$ cat src/rtl/instr_pkg.sv
// Opcode constants, field positions and decode helpers for 16-bit compute-unit instructions.
// Latency: none (types and constants only).
// Backpressure: not applicable.
package instr_pkg;

  localparam int INSTR_W = 16;

  localparam logic [3:0] OP_NOP  = 4'h0;
  localparam logic [3:0] OP_LOAD = 4'h1;
  localparam logic [3:0] OP_ADD  = 4'h2;
  localparam logic [3:0] OP_SUB  = 4'h3;
  localparam logic [3:0] OP_AND  = 4'h4;
  localparam logic [3:0] OP_OR   = 4'h5;
  localparam logic [3:0] OP_NOT  = 4'h6;
  localparam logic [3:0] OP_XOR  = 4'h7;

  localparam int OPC_LSB  = 12;
  localparam int TGT_LSB  = 8;
  localparam int SRC0_LSB = 4;
  localparam int SRC1_LSB = 0;

  function automatic logic [3:0] get_opc(input logic [INSTR_W-1:0] i);
    return i[OPC_LSB +: 4];
  endfunction

  function automatic logic [3:0] get_tgt(input logic [INSTR_W-1:0] i);
    return i[TGT_LSB +: 4];
  endfunction

  function automatic logic [3:0] get_src0(input logic [INSTR_W-1:0] i);
    return i[SRC0_LSB +: 4];
  endfunction

  function automatic logic [3:0] get_src1(input logic [INSTR_W-1:0] i);
    return i[SRC1_LSB +: 4];
  endfunction

  // Ops that write a register (LOAD included) and so can create a dependency.
  function automatic logic writes_reg(input logic [3:0] op);
    return (op >= OP_LOAD) && (op <= OP_XOR);
  endfunction

  // Ops that read source registers.
  function automatic logic reads_src(input logic [3:0] op);
    return (op >= OP_ADD) && (op <= OP_XOR);
  endfunction

endpackage

$ cat src/rtl/instr_fifo.sv
// Synchronous FIFO of W-bit words, DEPTH entries (power of two), flush has priority.
// Latency: a word pushed at edge k is visible at dout and poppable from edge k+1.
// Backpressure: full/empty flags; push while full and pop while empty are ignored.
module instr_fifo #(
  parameter int W     = 16,
  parameter int DEPTH = 4
) (
  input  logic                     clk,
  input  logic                     rstn,
  input  logic                     flush,
  input  logic                     push,
  input  logic [W-1:0]             din,
  input  logic                     pop,
  output logic [W-1:0]             dout,
  output logic                     full,
  output logic                     empty,
  output logic [$clog2(DEPTH):0]   count
);

  localparam int AW = $clog2(DEPTH);

  logic [W-1:0]  mem [DEPTH];
  logic [AW:0]   wr_ptr;
  logic [AW:0]   rd_ptr;

  logic do_push;
  logic do_pop;

  // The extra MSB on each pointer separates full from empty when the indices match.
  assign count   = wr_ptr - rd_ptr;
  assign full    = (count == (AW+1)'(DEPTH));
  assign empty   = (wr_ptr == rd_ptr);
  assign dout    = mem[rd_ptr[AW-1:0]];
  assign do_push = push && !full && !flush;
  assign do_pop  = pop && !empty && !flush;

  // Pointer update; flush rewinds both pointers.
  always_ff @(posedge clk or negedge rstn) begin
    if (!rstn) begin
      wr_ptr <= '0;
      rd_ptr <= '0;
    end else if (flush) begin
      wr_ptr <= '0;
      rd_ptr <= '0;
    end else begin
      if (do_push) wr_ptr <= wr_ptr + 1'b1;
      if (do_pop)  rd_ptr <= rd_ptr + 1'b1;
    end
  end

  // Storage write; contents need no reset since the pointers gate visibility.
  always_ff @(posedge clk) begin
    if (do_push) mem[wr_ptr[AW-1:0]] <= din;
  end

endmodule

$ cat src/rtl/instr_issuer.sv
// Assembles byte pairs (high first) into 16-bit instructions, buffers them, issues one per cycle.
// Latency: low byte accepted at edge k -> en=1 after edge k+1 (registered outputs, no bypass).
// Backpressure: byte_ready = !full in either phase; hold stalls issue. Optional macro: INSTR_ISSUER_HAZARD_EN.
module instr_issuer
  import instr_pkg::*;
#(
  parameter int DEPTH = 4,
  parameter int CNT_W = 8
) (
  input  logic                   clk,
  input  logic                   rstn,
  input  logic [7:0]             byte_in,
  input  logic                   byte_valid,
  output logic                   byte_ready,
  input  logic                   hold,
  input  logic                   flush,
  output logic [INSTR_W-1:0]     instruction,
  output logic                   en,
  output logic [$clog2(DEPTH):0] fifo_count,
  output logic [CNT_W-1:0]       issued_count,
  output logic                   phase
);

  logic               full;
  logic               empty;
  logic [INSTR_W-1:0] head;
  logic [7:0]         hi_byte;
  logic               accept;
  logic               push;
  logic               pop;
  logic               stall;

  assign byte_ready = !full;
  assign accept     = byte_valid && byte_ready && !flush;
  assign push       = accept && phase;
  assign pop        = !empty && !hold && !stall && !flush;

  instr_fifo #(
    .W     (INSTR_W),
    .DEPTH (DEPTH)
  ) u_fifo (
    .clk   (clk),
    .rstn  (rstn),
    .flush (flush),
    .push  (push),
    .din   ({hi_byte, byte_in}),
    .pop   (pop),
    .dout  (head),
    .full  (full),
    .empty (empty),
    .count (fifo_count)
  );

  // Byte assembler: capture the high byte, then push it together with the low byte.
  always_ff @(posedge clk or negedge rstn) begin
    if (!rstn) begin
      phase   <= 1'b0;
      hi_byte <= '0;
    end else if (flush) begin
      phase   <= 1'b0;
    end else if (accept) begin
      if (!phase) hi_byte <= byte_in;
      phase <= !phase;
    end
  end

  // Issue stage: registered instruction/en, No-Op whenever nothing is issued.
  always_ff @(posedge clk or negedge rstn) begin
    if (!rstn) begin
      en           <= 1'b0;
      instruction  <= '0;
      issued_count <= '0;
    end else if (flush) begin
      en           <= 1'b0;
      instruction  <= '0;
      issued_count <= '0;
    end else if (pop) begin
      en           <= 1'b1;
      instruction  <= head;
      issued_count <= issued_count + 1'b1;
    end else begin
      en           <= 1'b0;
      instruction  <= '0;
    end
  end

`ifdef INSTR_ISSUER_HAZARD_EN
  logic [3:0] last_tgt;
  logic       last_vld;
  logic [3:0] head_opc;
  logic       src_hit;

  assign head_opc = get_opc(head);

  // Read-after-write check of the head against the previously issued writer; NOT has no src1.
  always_comb begin
    src_hit = (get_src0(head) == last_tgt) ||
              ((head_opc != OP_NOT) && (get_src1(head) == last_tgt));
    stall   = !empty && !hold && last_vld && reads_src(head_opc) && src_hit;
  end

  // Track the last issued writer; a bubble consumes the dependency so it stalls only once.
  always_ff @(posedge clk or negedge rstn) begin
    if (!rstn) begin
      last_tgt <= '0;
      last_vld <= 1'b0;
    end else if (flush) begin
      last_vld <= 1'b0;
    end else if (stall) begin
      last_vld <= 1'b0;
    end else if (pop) begin
      last_tgt <= get_tgt(head);
      last_vld <= writes_reg(head_opc);
    end
  end
`else
  assign stall = 1'b0;
`endif

endmodule

$ cat config.mk
export PLATFORM = asap7
export DESIGN_NAME = instr_issuer
export DESIGN_NICKNAME = d
export VERILOG_FILES = /design/src/rtl/instr_pkg.sv /design/src/rtl/instr_fifo.sv /design/src/rtl/instr_issuer.sv
export SDC_FILE = /design/constraint.sdc
export NUM_CORES = 1
export LEC_CHECK = 0
export BUFFER_PORTS_ARGS = -buffer_cell BUFx4_ASAP7_75t_R
export CAP_MARGIN = 40
export CELL_PAD_IN_SITES_DETAIL_PLACEMENT = 1
export CELL_PAD_IN_SITES_GLOBAL_PLACEMENT = 2
export CORE_AREA = 2 2 18.4 18.6
export CORNER = BC
export CTS_BUF_LIST = BUFx4_ASAP7_75t_R BUFx8_ASAP7_75t_R BUFx16f_ASAP7_75t_R
export CTS_CLUSTER_SIZE = 40
export DETAILED_ROUTE_END_ITERATION = 8
export DIE_AREA = 0 0 20.4 20.6
export PLACE_DENSITY_LB_ADDON = 0.12
export SETUP_SLACK_MARGIN = 5.0
export SYNTH_ARGS = -nofsm -noshare
export SYNTH_HDL_FRONTEND = slang
export SYNTH_HIERARCHICAL = 1
export SYNTH_MINIMUM_KEEP_SIZE = 0
export SYNTH_SLANG_ARGS = --single-unit
$ cat constraint.sdc
# times in ps, capacitances in fF
create_clock -name clk -period 522 [get_ports clk]
set_clock_uncertainty 10 [all_clocks]
set_input_delay 26.1 -clock clk [delete_from_list [all_inputs] [get_ports clk]]
set_output_delay 26.1 -clock clk [all_outputs]
set_load 5 [all_outputs]
* Yosys cells after proc, flatten, opt, wreduce, memory -nomap -nowiden *
Memory sizes are Yosys's and may differ from the RTL's.
Index checks and enable logic that the tools add are counted.

word-level totals
  bits in registers = 40
  latch bits = 0
  RAM bits = 64
  bits in read-only memories = 0
  input bits = 13
  output and inout port bits = 30
  logic and storage cells = 49
  memories kept = 1

operators by class
  $add $sub $neg = 4
  $mul = 0
  div/mod/pow operators = 0
  order comparisons = 0
  equal/unequal tests = 2
  shift operators = 0
  multiplexer cells = 14
  bitwise gates (word level) = 2
  reductions and logical operators = 19

memory list
  name        words  width  read ports  clocked after memory_dff  write ports  RTL line          RTL
  u_fifo.mem  4      16     1           0                         1            instr_fifo.sv:22  logic [W-1:0] mem [DEPTH];

operators with widths
  operator                                                       number
  16-bit 2-to-1 mux                                              2
  8-bit 2-to-1 mux                                               2
  3-bit 2-to-1 mux                                               4
  1-bit logical AND                                              9
  8-bit by 1-bit adder with 8-bit output, second input constant  1
  2-bit nonzero test                                             4
  3-bit by 1-bit adder with 3-bit output, second input constant  2
  1-bit 2-to-1 mux                                               6
  1-bit zero test                                                5
  3-bit == test                                                  1
  3-bit == test, second input constant                           1
  3-bit AND reduction                                            1
  3-bit subtractor                                               1
  1-bit inverter                                                 2

* Logic depth before layout (Yosys ltp) *
  depth in word-level cells = 10
  depth in mapped cells = 18

* By module *
The synthesis kept the hierarchy.

by module, submodules not included
  module        times used  cells each  area each (um^2)  seq. area each (um^2)
  instr_fifo    1           384         54.136            20.937
  instr_issuer  1           147         22.220            12.889

* Worst setup path before layout *
Ideal clock, no wire load.

  path kind = register to register
  start = reg u_fifo.rd_ptr[0]
  end = mem u_fifo.mem[0][10]
  data arrival time = 403.3 ps
  path slack = 97.1 ps
  cell stages (with the launch flop) = 19
  period minus slack after synthesis = 424.9 ps
  cell sequence = DFFASRHQNx1 > BUFx3 > INVx2 > BUFx2 > NAND2x1 > FAx1 > BUFx2 > AND2x2 > AND2x4 > BUFx4f > OR4x1 > INVx1 > BUFx2 > AND4x1 > BUFx2 > OA21x2 > BUFx3 > BUFx6f > OAI22x1

between the ends
  word-level cells in the longest chain between the ends = 10

ends and longest elaborated chain
  element                                 RTL line            RTL
  start: declaration                      instr_fifo.sv:24    logic [AW:0] rd_ptr;
  start signal: assignment                instr_fifo.sv:47    if (do_pop) rd_ptr <= rd_ptr + 1'b1;
  3-bit subtractor                        instr_fifo.sv:30    assign count = wr_ptr - rd_ptr;
  3-bit == test                           instr_fifo.sv:31    assign full = (count == (AW+1)'(DEPTH));
  named net full                          instr_issuer.sv:24  logic full;
  1-bit zero test                         instr_issuer.sv:33  assign byte_ready = !full;
  1-bit logical AND (2 in a row)          instr_issuer.sv:34  assign accept = byte_valid && byte_ready && !flush;
  1-bit logical AND                       instr_issuer.sv:35  assign push = accept && phase;
  named net push                          instr_issuer.sv:29  logic push;
  1-bit logical AND (2 in a row)          instr_fifo.sv:34    assign do_push = push && !full && !flush;
  1-bit 2-to-1 mux                        instr_fifo.sv:53    if (do_push) mem[wr_ptr[AW-1:0]] <= din;
  1-bit 2-to-1 mux (not written as such)  instr_fifo.sv:53
  end: declaration                        instr_fifo.sv:22

The timed path passes the listed nets, and every way through them passes these cells.

* Worst setup path after layout *
  start = reg u_fifo.rd_ptr[0]
  end = mem u_fifo.mem[2][0]

Same word-level chain as after synthesis.

==> impl_metrics.env <==
export IMPL_rsz0062_at_grt="no"
export IMPL_drc=0
export IMPL_start_util=0.2890
export IMPL_critPathMaxFanout=24
export IMPL_synth_top_area_share=0.2444
export IMPL_setup_worst_path_start_class="flop"
export IMPL_drv_slew=0
export IMPL_die_area_um2=420.2
export IMPL_fin_nets=620
export IMPL_clockRootBuffer="BUFx4"
export IMPL_clock_fmax_ghz=2.347
export IMPL_clkSlewWorstSetupHoldPaths_ps=23
export IMPL_worst_slack_ps=95.86
export IMPL_placed_cell_area_um2=81.75
export IMPL_worst_pin_slew_ps=153.0
export IMPL_cts_max_level=3
export IMPL_critical_path_class="flop to flop"
export IMPL_leakage_nw=51.65
export IMPL_slew_headroom=0.5219
export IMPL_clk_path_buf_depth=2
export IMPL_drv_cap=0
export IMPL_finalHoldViolations=0
export IMPL_place_gp_congestion=0.5284
export IMPL_critical_path_top_delay_family="buffers and inverters"
export IMPL_cts_tree="built"
export IMPL_fp_dieW_um=20.40
export IMPL_fp_row_count=60
export IMPL_final_cells=731
export IMPL_required_ps=559
export IMPL_async_flop_share=0.3846
export IMPL_vias=4961
export IMPL_min_period_ps=426.1
export IMPL_critPathSlowestCell="OA21x2"
export IMPL_synth_flop_cell="DFFHQNx1"
export IMPL_grt_pass1_wl_um=2723
export IMPL_avgRoutedWirePerCell_um=2.427
export IMPL_final_area_um2=85.00
export IMPL_dp_slack_ps=89.63
export IMPL_grt_max_degree=52
export IMPL_route_m3_wl_um=873
export IMPL_syn_area_per_cell_um2=0.1438
export IMPL_drive_gt1_frac=0.2717
export IMPL_drt_pass1_iterations=3
export IMPL_ctsResizeCount=0
export IMPL_ir_worst_vdd_v=0.001586
export IMPL_intPower_w=0.0004709
export IMPL_p_sw_w=0.0002331
export IMPL_ys_warn_count=33
export IMPL_area_growth_pct=11.32
export IMPL_cts_made_buffers=9
export IMPL_cp_num_buf_inv=4
export IMPL_cpPeakStageDelay_ps=58
export IMPL_switching_share=0.3311
export IMPL_cp_end_kind="flop"
export IMPL_synth_area_um2=76.36
export IMPL_grt_pass1_vias=4784
export IMPL_clkPwrFrac=0.265
export IMPL_power_per_cell_area_mw_per_mm2=8282
export IMPL_dp_cells=696
export IMPL_synth_seq_cells=104
export IMPL_hold_class="primary input to flop"
export IMPL_path_cells="INVx2 -> NAND2x1 -> FAx1 -> BUFx3 -> AND2x2 -> AND2x4 -> OR4x1 -> INVx1 -> AND4x1 -> BUFx3 -> OA21x2 -> OAI22x1"
export IMPL_initialDrtViolationCount=71
export IMPL_wl_m2_um=786
export IMPL_grt_total_usage=0.05166
export IMPL_cts_sinks=104
export IMPL_fp_dieH_um=20.60
export IMPL_wl_m4_um=73
export IMPL_critPathArrivalTime_ps=463
export IMPL_io_pin_count=43
export IMPL_wl_um=1774
export IMPL_synth_distinct_cells=39
export IMPL_fin_setup_tns_ps=0
export IMPL_syn_inst=531
export IMPL_finalCritPeriodShare=0.8164
export IMPL_detail_route_antenna_nets=0
export IMPL_core_area_um2=264.2
export IMPL_outcome="finished clean"
export IMPL_setup_violations=0
export IMPL_seq_area_frac_synth=0.4430
export IMPL_grt_overflow=0
export IMPL_synth_area_leaders="DFFHQNx1 24%, DFFASRHQNx1 20%, OAI22x1 12%"
export IMPL_post_dp_hpwl_um=1164
export IMPL_num_antenna_cells=0
export IMPL_holdWs_ps=2.179
export IMPL_insertion_delay_ps=51
export IMPL_crit_top_cell="BUFx3"
export IMPL_p_comb_frac=0.223
export IMPL_share_seq_of_total_power=0.512
export IMPL_vias_per_cell=6.787
export IMPL_synth_top_area_cell="DFFHQNx1"
export IMPL_port_buffers=42
==> kinds of logic (layout without fill, tap and decap cells) <==
logic type,count (synthesis),count (layout),share of synthesized area
buffers and inverters,110,152,0.1056
AO/OA/AOI/OAI,142,142,0.2310
AND/OR/NAND/NOR,166,166,0.2037
adder cells (fa/ha/maj),1,1,0.002673
XOR/XNOR,6,6,0.01279
flip-flops,104,104,0.4430
other,2,40,0.001146
==> power groups by stage <==
stage / combinational, W / clock, W / sequential [W]
3_3_place_gp: 0.000153 / 0 / 0.000371
3_5_place_dp: 0.000156 / 0 / 0.000372
6_report: 0.000157 / 0.000186 / 0.000361
5_1_grt: 0.000167 / 0.000196 / 0.000363
4_1_cts: 0.000160 / 0.000189 / 0.000361
2_1_floorplan: 0.000136 / 0 / 0.000367
==> metal layers <==
| layer | share of wire | GRT usage | up-vias |
|---|---|---|---|
| M7 | 0 | 0 | - |
| M6 | 0 | 0 | 0 |
| M5 | 0.023 | 0.01376 | 0 |
| M4 | 0.041 | 0.01237 | 39 |
| M3 | 0.49 | 0.1049 | 145 |
| M2 | 0.44 | 0.1198 | 2892 |
| M1 | - | - | 1885 |
==> cells in the mapped netlist (2+ instances only) <==
cell	count
BUFx12f	6
DFFHQNx1	64
AOI21x1	2
AO21x1	31
BUFx3	6
OAI21x1	19
INVx2	4
OR3x1	5
OA21x2	6
NAND2x1	82
AND5x1	10
OA211x2	17
NOR3x1	5
DFFASRHQNx1	40
BUFx6f	7
AND2x2	20
BUFx2	22
TIEHIx1	2
INVx1	61
BUFx4f	3
AND4x1	4
OAI22x1	64
OR4x1	3
OR4x2	2
XOR2x2	2
XNOR2x2	3
NOR2x1	4
OR2x2	20
AND3x1	7
==> worst paths after layout <==
path,from,to,slack (ps),cells after the start
max in group asynchronous,rstn,u_fifo/wr_ptr[1],453,3
hold reg to reg,u_fifo/mem[1][0],u_fifo/mem[1][0],25,1
setup / recovery,u_fifo/rd_ptr[0],u_fifo/mem[2][0],96,12
hold / removal,byte_in[2],u_fifo/mem[2][2],2,4
setup reg to reg,u_fifo/rd_ptr[0],u_fifo/mem[2][0],96,12
min in group asynchronous,rstn,instruction[13],17,3
==> placed cells by master, fill, tap and decap left out, drive strengths merged, types with 7 or more instances in the layout <==
cell	n
OR2	20
OAI21	19
AND3	7
AND5	10
NAND2	83
OAI22	64
INV	71
AO21	32
OA211	17
AND2	21
BUF	81
DFFHQN	64
TIEHI	40
DFFASRHQN	40
==> tightest hold or removal path, stage by stage <==
cell and delay [ps]:
BUFx2 10, BUFx4 20, NAND2x1 11, OAI22x1 7
==> stage by stage <==
stage,power (W),utilization
after global placement,0.0005242,0.3082
after detailed placement,0.0005278,0.3094
after floorplan,0.0005028,-
after global routing,0.0007268,0.3217
final,0.0007040,0.3217
after CTS,0.0007093,0.3215
==> registers in the layout, summed over array words and instances, names as in the netlist <==
| name | count |
|---|---|
| u_fifo/mem | 64 |
| en | 1 |
| phase | 1 |
| hi_byte | 8 |
| issued_count | 8 |
| instruction | 16 |
| u_fifo/wr_ptr | 3 |
| u_fifo/rd_ptr | 3 |
==> final cells by class <==
type	instances	area (um2)
well taps	120	3.499
fillers	1454	179.2
multi-input cells	315	34.38
repair buffers	70	6.692
inverters	66	2.989
flip-flops and latches	104	33.83
clock buffers	11	1.414
tie cells	40	1.750
clock inverters	5	0.4520
==> repair_timing <==
action                    4_1_cts  5_1_grt
setup buffers                   0        0
hold endpoints to repair       79        1
hold buffers                   18        1
(Power assumes the default switching activity.)
